File: src/rtl/serial_adder.sv
// Bit-serial add/subtract: one full-adder step per clock, LSB first.
// Operands captured on strt; result, carry and overflow held until next start.
module serial_fa (
  input  logic a,
  input  logic b,
  input  logic ci,
  output logic s,
  output logic co
);
  assign s  = a ^ b ^ ci;
  assign co = (a & b) | (ci & (a ^ b));
endmodule

module serial_adder #(
  parameter int WIDTH = 16
) (
  input  logic             clk,
  input  logic             rst_n,
  input  logic             strt,
  input  logic             sub,
  input  logic [WIDTH-1:0] A,
  input  logic [WIDTH-1:0] B,
  output logic             busy,
  output logic             done,
  output logic [WIDTH-1:0] sum,
  output logic             cout,
  output logic             ovfl
);
  localparam int CW = (WIDTH > 1) ? $clog2(WIDTH) : 1;

  typedef enum logic {
    IDLE,
    ADD
  } state_t;

  state_t          state;
  logic [WIDTH-1:0] a_shft;
  logic [WIDTH-1:0] b_shft;
  logic            carry;
  logic [CW-1:0]   cnt;
  logic            fa_s;
  logic            fa_c;

  serial_fa u_fa (
    .a  (a_shft[0]),
    .b  (b_shft[0]),
    .ci (carry),
    .s  (fa_s),
    .co (fa_c)
  );

  always_ff @(posedge clk or negedge rst_n) begin
    if (!rst_n) begin
      state  <= IDLE;
      busy   <= 1'b0;
      done   <= 1'b0;
      sum    <= '0;
      cout   <= 1'b0;
      ovfl   <= 1'b0;
      carry  <= 1'b0;
      cnt    <= '0;
      a_shft <= '0;
      b_shft <= '0;
    end else begin
      unique case (state)
        IDLE: begin
          done <= 1'b0;
          if (strt) begin
            a_shft <= A;
            b_shft <= sub ? ~B : B;
            carry  <= sub;
            sum    <= '0;
            cnt    <= '0;
            cout   <= 1'b0;
            ovfl   <= 1'b0;
            busy   <= 1'b1;
            state  <= ADD;
          end
        end
        ADD: begin
          sum    <= {fa_s, sum[WIDTH-1:1]};
          a_shft <= a_shft >> 1;
          b_shft <= b_shft >> 1;
          carry  <= fa_c;
          cnt    <= cnt + 1'b1;
          // carry still holds the carry into the MSB on the last step
          if (cnt == CW'(WIDTH - 1)) begin
            cout  <= fa_c;
            ovfl  <= carry ^ fa_c;
            busy  <= 1'b0;
            done  <= 1'b1;
            state <= IDLE;
          end
        end
      endcase
    end
  end
endmodule

File: config.mk
export PLATFORM = ihp-sg13g2
export DESIGN_NAME = serial_adder
export DESIGN_NICKNAME = d
export VERILOG_FILES = /design/src/rtl/serial_adder.sv
export SDC_FILE = /design/constraint.sdc
export NUM_CORES = 1
export LEC_CHECK = 0
export BUFFER_PORTS_ARGS = -buffer_cell sg13g2_buf_2
export CORE_MARGIN = 20
export CORE_UTILIZATION = 56
export CTS_BUF_LIST = sg13g2_buf_16
export DETAILED_ROUTE_END_ITERATION = 7
export PLACE_DENSITY = 0.79
export SYNTH_ARGS = -nofsm -noshare
export SYNTH_HDL_FRONTEND = slang
export SYNTH_SLANG_ARGS = --single-unit
File: constraint.sdc
create_clock -name clk -period 0.9 [get_ports clk]
set_input_delay 0.09 -clock clk [delete_from_list [all_inputs] [get_ports clk]]
set_output_delay 0.09 -clock clk [all_outputs]
set_load 0.01 [all_outputs]
==> Word level (Yosys, flattened, before mapping) <==
Index checks and enable logic that the tools add are counted.
{ "word_totals": {"register_bits": 58, "latch_bits": 0, "mem_bits_rw": 0, "mem_bits_ro": 0, "elab_cells": 47, "n_memories": 0} }
{ "op_classes": {"add_sub_neg": 1, "n_mul": 0, "n_div": 0, "n_lt_le_gt_ge": 0, "n_eq_ne": 3, "shift": 0, "muxes": 24, "bitwise": 8, "reduce_logical": 1} }
{ "op_table": {"columns": ["cell", "n"], "rows": [
  ["case mux 16 bit (2 select lines)", 3],
  ["two-way mux 16 bit", 4],
  ["inverter 16 bit", 1],
  ["case mux 1 bit (2 select lines)", 6],
  ["two-way mux 1 bit", 9],
  ["case mux 4 bit (2 select lines)", 1],
  ["adder 4 x 1 -> 4 bit, second input constant", 1],
  ["equality test 4 bit, second input constant", 1],
  ["two-way mux 4 bit", 1],
  ["bitwise XOR 1 bit", 3],
  ["AND 1 bit", 2],
  ["inequality test 2 x 1 -> 1 bit, second input constant", 1],
  ["inequality test 2 bit, second input constant", 1],
  ["AND reduction 2 bit", 1],
  ["inverter 1 bit", 1],
  ["OR 1 bit", 1]
]} }

==> Longest topological paths before layout <==
Gate-level depths: netlist of run 1.
{ "logic_depth": {"word_depth": 6, "mapped_depth": 5} }

==> By module <==
Synthesis of run 1 repeated with hierarchy kept, for this count alone.
{ "hier_totals": {"hier_cells": 287, "hier_area_um2": 5243.5} }
{ "modules_own_cells": {"columns": ["module", "n_inst", "cells_per_inst", "area_each_um2"], "rows": [
  ["serial_adder", 1, 282, 5190.8],
  ["serial_fa", 1, 5, 52.6]
]} }

==> Worst setup path before layout of run 1 <==
No wires, ideal clock.
{ "synth_timing": {"path_kind": "reg2reg", "start": "register cnt[0]", "end": "register ovfl", "setup_time_ns": 0.122, "t_arrival_ns": 0.632, "path_slack_ns": 0.146, "stages_incl_launch_ff": 4, "cell_sequence": "dfrbpq_1 > nand3_1 > nor2_2 > mux2_1"} }
{ "synth_via": {"elab_chain_cells": 3} }
{ "synth_rtl": {"columns": ["element", "line_no", "rtl"], "rows": [
  ["start, declared", "40", "logic [CW-1:0] cnt;"],
  ["start signal, assigned", "85", "cnt <= cnt + 1'b1;"],
  ["equality test 4 bit", "87", "if (cnt == CW'(WIDTH - 1)) begin"],
  ["inequality test 2 x 1 -> 1 bit (no source line)", null, null],
  ["AND reduction 2 bit (no source line)", null, null],
  ["end signal, assigned", "89", "ovfl <= carry ^ fa_c;"],
  ["end, declared", "27", "output logic ovfl"]
]} }
Every way passes these cells.
A chain may end at the register's enable or synchronous reset.

==> Worst setup path in the final report of run 1 <==
{ "layout_timing": {"start": "register state", "end": "register sum[10]"} }
{ "layout_via": {"elab_chain_cells": 2, "word_cells_on_any_way": 3} }
{ "layout_rtl": {"columns": ["element", "line_no", "rtl"], "rows": [
  ["start, declared", "36", "state_t state;"],
  ["start signal, assigned", "54", "state <= IDLE;"],
  ["start signal, assigned", "77", "state <= ADD;"],
  ["start signal, assigned", "92", "state <= IDLE;"],
  ["inverter 1 bit", null, null],
  ["case mux 16 bit (2 select lines) / inequality test 2 bit (equally long branches)", null, null],
  ["end signal, assigned", "81", "sum <= {fa_s, sum[WIDTH-1:1]};"],
  ["end, declared", "25", "output logic [WIDTH-1:0] sum,"]
]} }
Parallel ways exist; a longest one is shown, timed or not.

==> results by group, run 1 <==
Status
  – Outcome: finished with violations
  – Failing checks: max-fanout violations

Job
  – # Max-Cap Violations: 0

Layout
  – Share of layout cells above drive strength 1: 23.6%
  – Design area: between 0.006 and 0.007 mm²
  – Number of nets in the layout: roughly 420
  – P&R area growth vs syn: 28.3%
  – N_diodes: 0

Synthesis
  – Most common library cells after synthesis: dfrbpq_1 (58), a21oi_1 (34), nand2_1 (30)
  – Netlist Area Pre-Place: ~0.0052 mm²
  – Sequential area share after synthesis: between 50% and 60%
  – Predominant post-synthesis flop cell: dfrbpq_1
  – Yosys top cell area share: between 50% and 60%
  – Yosys top cell by area: dfrbpq_1
  – Synth warn: 1
  – Synth Instances: roughly 290
  – Distinct cells, synth: 22
  – Top cells by area, synth: dfrbpq_1 (54%), mux2_1 (7.6%), a21oi_1 (5.9%)
  – Synth Area per Inst: around 18 µm²
  – Yosys reg bits: slightly below 60
  – Most frequent cell after synthesis: dfrbpq_1
  – Syn Nets: 321

Worst setup path
  – CP Capture Type: flop
  – Worst path arrival time: around 0.90 ns
  – Critical path depth in cells: 4
  – Crit Reg-Reg Endpoint: sum[10]
  – Setup crit end: sum[10]
  – Reg2Reg Depth: 4
  – RR Startpoint: state
  – Crit-path leading delay family: buffers and inverters
  – Max stage delay on crit path: around 0.25 ns
  – Crit path kind: flop to flop
  – CP startpoint: state
  – Crit path max fanout: 8
  – R2r setup slk: roughly 0.073 ns
  – CP bufs+invs: 2
  – Worst path cell trace: buf_1 -> buf_2 -> nand2_1 -> o21ai_1
  – Required @ worst endpoint: 0.97 ns
  – CP max-delay cell: dfrbpq_1
  – Worst Setup Start Kind: flop

Placement
  – Dpl cell area: about 0.006 mm²
  – I/O Buffers: between 50 and 60
  – GPL Wtd Cong: around 0.52
  – Hpwl dp: between 6 and 7 mm

STA
  – Final hold vios: 0
  – Relative slew slack: between 90% and 100%
  – RSZ-0062 raised after global routing: false
  – Setup violators final: 0
  – Clock skew: 0.00376 ns
  – Setup TNS: 0 ns
  – Min Tclk post-route: 0.827 ns
  – Max-fanout violation count: 1
  – Highest Clock Rate: around 1.2 GHz
  – Final Max Tran Viols: 0
  – Worst Tran Pin Value: between 0.2 and 0.25 ns
  – Crit share post-route: between 90% and 100%

Hold path
  – Worst hold path class: input port to flop
  – Min-Delay Path Depth: 3

Global route
  – Pin count of the biggest net entering global routing: 17
  – GRT overflow: 0
  – Vias in the first global route: around 2300
  – Antenna violations before repair: 0
  – First-pass GRT wire length: about 14 mm
  – GR Util All Layers: around 7.0%

Detailed routing
  – DRT Metal2 WL: between 4 and 5 mm
  – Total via count after detailed routing: between 2000 and 2500
  – DR iter-0 viols: 124
  – DR WL Metal3: approximately 3.8 mm
  – Final antenna-violating net count: 0
  – Final wirelength: 8.90 mm
  – Post-DR vias/cell: 5.64
  – WL per Instance: ~23 µm
  – Metal4 Routed Length: 223 µm
  – Post-route DRC violation count: 0
  – DR pass1 iterations: 4

Clock network
  – Root Buffer: buf_16
  – CTS tree: done
  – H-tree lvl count: 4
  – Reg clk slew, reported paths: about 0.020 ns
  – Clock sinks: 58
  – Num CTS Buffers: 17
  – Later-pin clock latency in the skew report: approximately 0.21 ns
  – Clk buf depth: 2

Die
  – Die area: 0.0187 mm²
  – Tapcells: 0
  – Die Height: around 140 µm
  – Placement Rows: 24
  – Chip width: ~140 µm
  – Core Area: slightly below 0.009 mm²
  – IO Count: 56
  – Initial core utilization: ~60%

Power
  – Clock power frac: about a third
  – PD cells: between 1500 and 2000 mW/mm²
  – Logic pwr share: 20.4%
  – Pint: between 8 and 9 mW
  – Sw Ratio: 21.2%
  – Leakage: around 180 nW
  – Peak supply drop: slightly below 0.01 V
  – Psw: approximately 2.4 mW
  – Sequential power share: a little under half
## power groups by stage
| stage | clock network, mW | registers [mW] | logic [mW] |
|---|---|---|---|
| 2_1_floorplan | 0 | 5.35 | 1.53 |
| 6_report | 3.69 | 5.38 | 2.33 |
| 4_1_cts | 3.72 | 5.39 | 2.35 |
| 3_5_place_dp | 0 | 5.40 | 2.31 |
| 3_3_place_gp | 0 | 5.38 | 2.23 |
| 5_1_grt | 3.81 | 5.46 | 2.57 |
## metal layers
metal	global-route usage [%]	vias up	part of all wire, %
Metal5	0	-	0
Metal4	0.205	0	2.5
Metal3	10.4	30	42
Metal2	18.3	962	55
Metal1	-	1206	-
## cell families (layout without fill, tap and decap cells)
logic type                Yosys count  after routing  synth area share, %
AOI/OAI and AO/OA                  68             68                 12.0
buffers and inverters              25            130                 6.01
DFF                                58             58                 54.4
xor gates and xnor gates           21             21                 5.83
and+or+nand+nor                    91             91                 14.2
muxes                              22             22                 7.64
## layout make-up
class,instances,area [µm²]
Sequential cell,58,2840
Multi-Input combinational cell,202,2070
Fill cell,369,2000
Timing Repair Buffer,102,963
Clock buffer,17,771
Clock inverter,6,32.7
Inverter,5,27.2
## worst min path at each step
stage                       endpoint  slack (ns)  startpoint
after floorplan            a_shft[0]        0.19       rst_n
after global placement    a_shft[14]        0.27  a_shft[15]
after detailed placement  a_shft[15]        0.28       A[15]
after CTS                 a_shft[15]        0.06       A[15]
after global routing      a_shft[15]        0.08       A[15]
final                     a_shft[15]        0.07       A[15]
## timing repair
item,in CTS,in global routing
setup buffers,0,1
hold buffers,0,0
endpoints found under the setup margin,0,4
gates resized for setup,0,1
## cell usage in the layout, fill, tap and decap left out
cell and instances:
buf_2 66, dfrbpq_1 58, a21oi_1 34, nand2_1 30, o21ai_1 29, buf_1 28
mux2_1 22, nor2_1 20, xnor2_1 19, nor2b_1 19, nand2b_1 17, buf_16 17
inv_1 11, buf_8 5, a22oi_1 4, buf_4 3, xor2_1 2, and2_1 2
nand3_1 1, nor2_2 1, a21o_1 1, nand3b_1 1
## metrics by stage
stage	worst slack, ns	power [mW]	hold WS, ns	util, %	instances
after detailed placement	0.0559	7.71	0.276	67.7	366
after global placement	0.0916	7.61	0.270	67.7	366
after global routing	0.00606	11.8	0.0802	77.0	390
final	0.0728	11.4	0.0746	77.0	390
after CTS	0.0355	11.5	0.0625	76.9	389
after floorplan	0.146	6.88	0.187	-	285
## registers in the layout, indices dropped and copies added, names as in the netlist
name and count:
cout 1, cnt 4, a_shft 16, state 1
b_shft 16, carry 1, ovfl 1, sum 16
busy 1, done 1
## tightest hold or removal path, stage by stage
cell     delay [ns]
buf_2          0.06
nand2_1        0.04
a21oi_1        0.05
(Power assumes the default switching activity.)
==> run 2: changes to the inputs <==
==> config.mk (replaced) <==
export PLATFORM = ihp-sg13g2
export DESIGN_NAME = serial_adder
export DESIGN_NICKNAME = d
export VERILOG_FILES = /design/src/rtl/serial_adder.sv
export SDC_FILE = /design/constraint.sdc
export NUM_CORES = 1
export LEC_CHECK = 0
export CORE_MARGIN = 20
export CORE_UTILIZATION = 60
export CTS_BUF_LIST = sg13g2_buf_16
export DETAILED_ROUTE_END_ITERATION = 7
export DONT_BUFFER_PORTS = 1
export PLACE_DENSITY = 0.76
export SYNTH_ARGS = -nofsm -noshare
export SYNTH_HDL_FRONTEND = slang
export SYNTH_SLANG_ARGS = --single-unit
==> run 2 against run 1 <==
- the flow finishes with violations (negative hold slack, max-fanout violations)
- combinational power decreased by 20%
- sequential power increased by 2%
- clock power about the same
- global-route usage decreased by 0.40 points
- register-to-register slack about the same
- clock skew increased by 0.0014 ns
- setup slack got worse by 0.0057 ns
==> results by group, run 2 (synthesized netlist as in run 1, its figures left out) <==
Clock network
  – Later-pin clock latency in the skew report: between 0.2 and 0.25 ns
  – Num CTS Buffers: 17
  – Post-CTS Setup Inserts: 0
  – CTS tree: done
  – Root Buffer: buf_16
  – Clock sinks: just under 60
  – Reg clk slew, reported paths: 0.02 ns
  – H-tree lvl count: 4
  – Clk buf depth: 2

Die
  – IO Count: between 50 and 60
  – Tapcells: 0
  – Core Area: 0.00810 mm²
  – Die Height: approximately 130 µm
  – Chip width: between 100 and 150 µm
  – Initial core utilization: between 60 and 70%
  – Placement Rows: 23
  – Die area: between 0.015 and 0.02 mm²

Layout
  – Share of layout cells above drive strength 1: slightly below 9%
  – Fillers: between 300 and 400
  – Commonest non-fill, non-tap cell in the layout: dfrbpq_1
  – Number of nets in the layout: approximately 340
  – N_diodes: 0
  – P&R area growth vs syn: 15.7%
  – Design area: 0.00605 mm²
  – Regs by FF count: a_shft: 16 flops, b_shft: 16 flops, sum: 16 flops
  – Storage cell area: around 0.0028 mm²
  – Area of the multi-input gates: 0.00207 mm²
  – Final core utilization: roughly 75%
  – Highest-count cells in the layout ignoring fill and taps: dfrbpq_1 (58), a21oi_1 (34), nand2_1 (30), o21ai_1 (29), mux2_1 (22)

STA
  – Clock skew: 0.00516 ns
  – Highest Clock Rate: between 1 and 1.5 GHz
  – RSZ-0062 raised after global routing: false
  – Crit share post-route: between 90% and 100%
  – Max-fanout violation count: 1
  – Min Tclk post-route: roughly 0.83 ns
  – Final hold vios: between 40 and 50
  – Worst Tran Pin Value: 0.207 ns
  – Fin Hold WS: -0.0125 ns
  – Setup TNS: 0 ns
  – Setup violators final: 0
  – Final Max Tran Viols: 0
  – Relative slew slack: around 92%

Worst setup path
  – Crit Reg-Reg Endpoint: b_shft[12]
  – Worst Setup Start Kind: input port
  – Crit path kind: input port to flop
  – R2r setup slk: 0.08 ns
  – Worst path cell trace: dlygate4sd3_1 -> nand2_1 -> dlygate4sd3_1 -> a21oi_1
  – CP bufs+invs: 2
  – Max stage delay on crit path: about 0.37 ns
  – Cell mode on critical path: dlygate4sd3_1
  – CP max-delay cell: dlygate4sd3_1
  – RR Startpoint: state
  – Required @ worst endpoint: between 0.9 and 1 ns
  – Worst path arrival time: slightly above 0.9 ns
  – Reg2Reg Depth: 3
  – Crit path max fanout: 1
  – CP Capture Type: flop
  – Crit-path leading delay family: buffers and inverters

Status
  – Failing checks: negative hold slack, max-fanout violations
  – Outcome: finished with violations

Detailed routing
  – Post-route DRC violation count: 0
  – Post-DR vias/cell: between 6 and 7
  – Final antenna-violating net count: 0
  – Total via count after detailed routing: around 1900
  – WL per Instance: about 26 µm
  – DR iter-0 viols: 75
  – Final wirelength: approximately 8.1 mm
  – DR pass1 iterations: 4

Placement
  – Hpwl dp: roughly 5.4 mm
  – GPL Wtd Cong: 0.504
  – I/O Buffers: 0
  – Dpl cell area: slightly above 0.005 mm²

Global route
  – GRT overflow: 0
  – Antenna violations before repair: 0
  – GR Util All Layers: approximately 6.6%
  – Pin count of the biggest net entering global routing: a little under 80
  – First-pass GRT wire length: between 10 and 15 mm
  – Vias in the first global route: 2000

Power
  – PD cells: 1830 mW/mm²
  – Leakage: roughly 180 nW
  – Peak supply drop: 0.0300 V

Hold path
  – Worst hold path class: input port to async pin

Job
  – # Max-Cap Violations: 0
-- run 2: cell count changes in the layout (fill, tap and decap cells not counted), sizes merged --
cell	change
buf	-85
dlygate4sd3	+6
-- run 2: metrics by stage --
stage,power (mW),cells,setup WS (ns)
finish,11.0,311,0.0670
global route,11.5,311,0.0200
global placement,7.29,282,0.102
detailed placement,7.36,282,0.0732
CTS,11.1,311,0.0201
floorplan,6.88,285,0.146
-- run 2: area by class of cell --
cell class	instances	share of cell area, %
sequential	58	47.0
multi-input combinational	202	34.3
clock buffer	17	12.8
timing repair buffer	23	4.98
clock inverter	6	0.540
inverter	5	0.450
-- run 2: how the worst max path moves through the flow --
stage | startpoint | to | slack, ns | depth (start not counted)
after floorplan | cnt[0] | ovfl | 0.15 | 3
after global placement | state | sum[10] | 0.10 | 4
after detailed placement | state | sum[10] | 0.07 | 4
after CTS | state | sum[10] | 0.02 | 4
after global routing | state | sum[10] | 0.02 | 4
final | A[15] | a_shft[15] | 0.07 | 4
-- run 2: report_power, final --
group          total, mW  switching [mW]  internal, mW
Clock               3.67           0.938          2.74
Sequential          5.50           0.557          4.94
Combinational       1.87           0.743          1.13
-- run 2: routing by layer --
metal   wire [µm]  part of all wire (%)  global-route usage, %  up-vias
Metal3       3450                    43                   10.0       22
Metal5          0                     0                      0        -
Metal1          -                     -                      -     1045
Metal4        101                   1.2                      0        0
Metal2       4530                    56                   17.2      865
-- run 2: timing repair --
item                                   CTS  global route
hold buffers                             6             0
setup endpoints to repair                0             3
gates resized for setup                  0             2
endpoints found under the hold margin    8             0
-- run 2: worst reg2reg max path, stage by stage, from the launching register on --
cell,delay [ns]
dfrbpq_1,0.24
buf_8,0.12
buf_1,0.15
mux2_1,0.19
==> run 3: changes to the inputs <==
--- a/config.mk
+++ b/config.mk
@@ -5,12 +5,14 @@
 export SDC_FILE = /design/constraint.sdc
 export NUM_CORES = 1
 export LEC_CHECK = 0
+export CELL_PAD_IN_SITES_DETAIL_PLACEMENT = 1
+export CELL_PAD_IN_SITES_GLOBAL_PLACEMENT = 2
 export CORE_MARGIN = 20
-export CORE_UTILIZATION = 60
+export CORE_UTILIZATION = 30
 export CTS_BUF_LIST = sg13g2_buf_16
 export DETAILED_ROUTE_END_ITERATION = 7
 export DONT_BUFFER_PORTS = 1
-export PLACE_DENSITY = 0.76
+export PLACE_DENSITY = 0.58
 export SYNTH_ARGS = -nofsm -noshare
 export SYNTH_HDL_FRONTEND = slang
 export SYNTH_SLANG_ARGS = --single-unit
==> run 3 against run 2 <==
- the run still ends with negative hold slack, max-fanout violations unresolved
- count of clock-buffer cells in the layout unchanged
- combinational power barely moved
- sequential cell count is the same
- fmax rose by 0.87%
- register-to-register slack about the same
- setup slack better by 0.0071 ns
- critical path depth unchanged
- first-iteration DRC count decreased by 31%
- via count shrank 2.2%
- sequential share of layout area fell by 0.056 points
- total power grew 0.41%
- highest routed layer is now Metal3
==> results by group, run 3 (synthesized netlist as in run 1, its figures left out) <==
Status
  – Outcome: finished with violations
  – Failing checks: negative hold slack, max-fanout violations

Power
  – Logic pwr share: 16.9%
  – Psw: between 2 and 2.5 mW
  – Pint: ~8.8 mW
  – Leakage: about 690 nW
  – PD cells: around 1800 mW/mm²
  – Peak supply drop: approximately 0.011 V
  – Sw Ratio: approximately a fifth
  – Sequential power share: between 40% and 50%
  – Clock power frac: around a third

STA
  – Setup violators final: 0
  – Min Tclk post-route: about 0.83 ns
  – Fin Hold WS: -0.0168 ns
  – Clock skew: 0.00341 ns
  – Highest Clock Rate: between 1 and 1.5 GHz
  – Final setup margin: approximately 0.074 ns
  – Crit share post-route: 91.8%
  – RSZ-0062 raised after global routing: false
  – Setup TNS: 0 ns
  – Relative slew slack: 91.9%
  – Max-fanout violation count: 1
  – Final hold vios: 37
  – Final Max Tran Viols: 0
  – Worst Tran Pin Value: 0.203 ns

Global route
  – First-pass GRT wire length: around 15 mm
  – Pin count of the biggest net entering global routing: 83
  – GRT overflow: 0
  – Antenna violations before repair: 0
  – Vias in the first global route: around 2100
  – GR Util All Layers: 4.56%

Worst setup path
  – Max stage delay on crit path: ~0.37 ns
  – CP max-delay cell: dlygate4sd3_1
  – R2r setup slk: around 0.09 ns
  – Cell mode on critical path: dlygate4sd3_1
  – Crit path kind: input port to flop
  – Required @ worst endpoint: around 0.99 ns
  – CP bufs+invs: 2
  – Worst path cell trace: dlygate4sd3_1 -> nand2_1 -> dlygate4sd3_1 -> a21oi_1
  – Crit-path leading delay family: buffers and inverters
  – CP Capture Type: flop
  – Worst Setup Start Kind: input port
  – Crit path max fanout: 1
  – Worst path arrival time: slightly above 0.9 ns

Detailed routing
  – DR WL Metal3: between 4 and 5 mm
  – Post-DR vias/cell: 6.04
  – Final antenna-violating net count: 0
  – Post-route DRC violation count: 0
  – Metal4 Routed Length: 0 µm
  – WL per Instance: 29.3 µm
  – Final wirelength: roughly 9.2 mm
  – Total via count after detailed routing: around 1900
  – DRT Metal2 WL: roughly 5.0 mm
  – DR iter-0 viols: between 50 and 60
  – DR pass1 iterations: 2

Layout
  – N_diodes: 0
  – Share of layout cells above drive strength 1: between 8 and 9%
  – Regs by FF count: a_shft: 16 flops, b_shft: 16 flops, sum: 16 flops
  – Number of nets in the layout: about 350
  – Fillers: approximately 1200
  – Commonest non-fill, non-tap cell in the layout: dfrbpq_1
  – Highest-count cells in the layout ignoring fill and taps: dfrbpq_1 (58), a21oi_1 (34), nand2_1 (30), o21ai_1 (29), mux2_1 (22)
  – P&R area growth vs syn: 15.8%

Die
  – Chip width: 172 µm
  – Die area: between 0.02 and 0.03 mm²
  – Tapcells: 0
  – IO Count: 56
  – Initial core utilization: 30.9%
  – Core Area: around 0.017 mm²
  – Die Height: around 170 µm
  – Placement Rows: 34

Clock network
  – Post-CTS Setup Inserts: 0
  – Clk buf depth: 2
  – Reg clk slew, reported paths: around 0.020 ns
  – Later-pin clock latency in the skew report: 0.21 ns
  – Clock sinks: 58
  – Root Buffer: buf_16
  – CTS tree: done
  – Num CTS Buffers: 17
  – H-tree lvl count: 4

Hold path
  – Worst hold path class: input port to flop

Placement
  – I/O Buffers: 0
  – GPL Wtd Cong: 0.499
  – Hpwl dp: 6.04 mm
  – Setup Slack @ Placement: slightly below 0.07 ns

Job
  – # Max-Cap Violations: 0
==> run 3: cell count changes in the layout (fill, tap and decap cells not counted), sizes merged <==
| cell | before | now |
|---|---|---|
| buf | 34 | 37 |
| dlygate4sd3 | 6 | 5 |
==> run 3: cell type report <==
cell class / count / area [µm²] / share of cell area (%)
Multi-Input combinational cell: 202 / 2070 / 34.2
Clock inverter: 6 / 32.7 / 0.540
Clock buffer: 17 / 771 / 12.7
Timing Repair Buffer: 25 / 308 / 5.10
Inverter: 5 / 27.2 / 0.450
Sequential cell: 58 / 2840 / 46.9
==> run 3: layer usage <==
| layer | vias to the layer above | global-route usage (%) | share of wire, % |
|---|---|---|---|
| Metal4 | 0 | 0 | 0 |
| Metal1 | 1047 | - | - |
| Metal2 | 843 | 11.0 | 55 |
| Metal5 | - | 0 | 0 |
| Metal3 | 0 | 7.60 | 45 |
==> run 3: worst paths after layout <==
kind                                 from          to  cells past startpoint
worst max-delay path                A[15]  a_shft[15]                      4
worst min-delay path                 strt     sum[10]                      1
worst max register to register      state     sum[10]                      4
worst min register to register  a_shft[6]   a_shft[5]                      2
max in group asynchronous           rst_n   a_shft[3]                      1
min in group asynchronous           rst_n     sum[13]                      0
==> run 3: power by group through the flow <==
stage | clock (mW) | combinational [mW] | sequential (mW)
finish | 3.72 | 1.88 | 5.49
global route | 3.92 | 2.11 | 5.61
CTS | 3.81 | 1.89 | 5.54
detailed placement | 0 | 1.87 | 5.55
global placement | 0 | 1.86 | 5.55
floorplan | 0 | 1.53 | 5.35
==> run 3: through the flow <==
step                std cells  hold WS (ns)  cell area, µm²  utilization [%]  total power, mW
detailed placement        285         0.205            5160             30.5             7.42
CTS                       311       0.00677            6010             35.6             11.2
global route              313       0.00158            6050             35.8             11.6
floorplan                 285         0.187            5230                -             6.88
global placement          285         0.200            5160             30.5             7.41
finish                    313       -0.0168            6050             35.8             11.1
==> run 3: timing repair <==
item | 4_1_cts | 5_1_grt
hold buffers | 3 | 2
gates resized for setup | 0 | 1
hold endpoints to repair | 3 | 1
endpoints found under the setup margin | 0 | 1
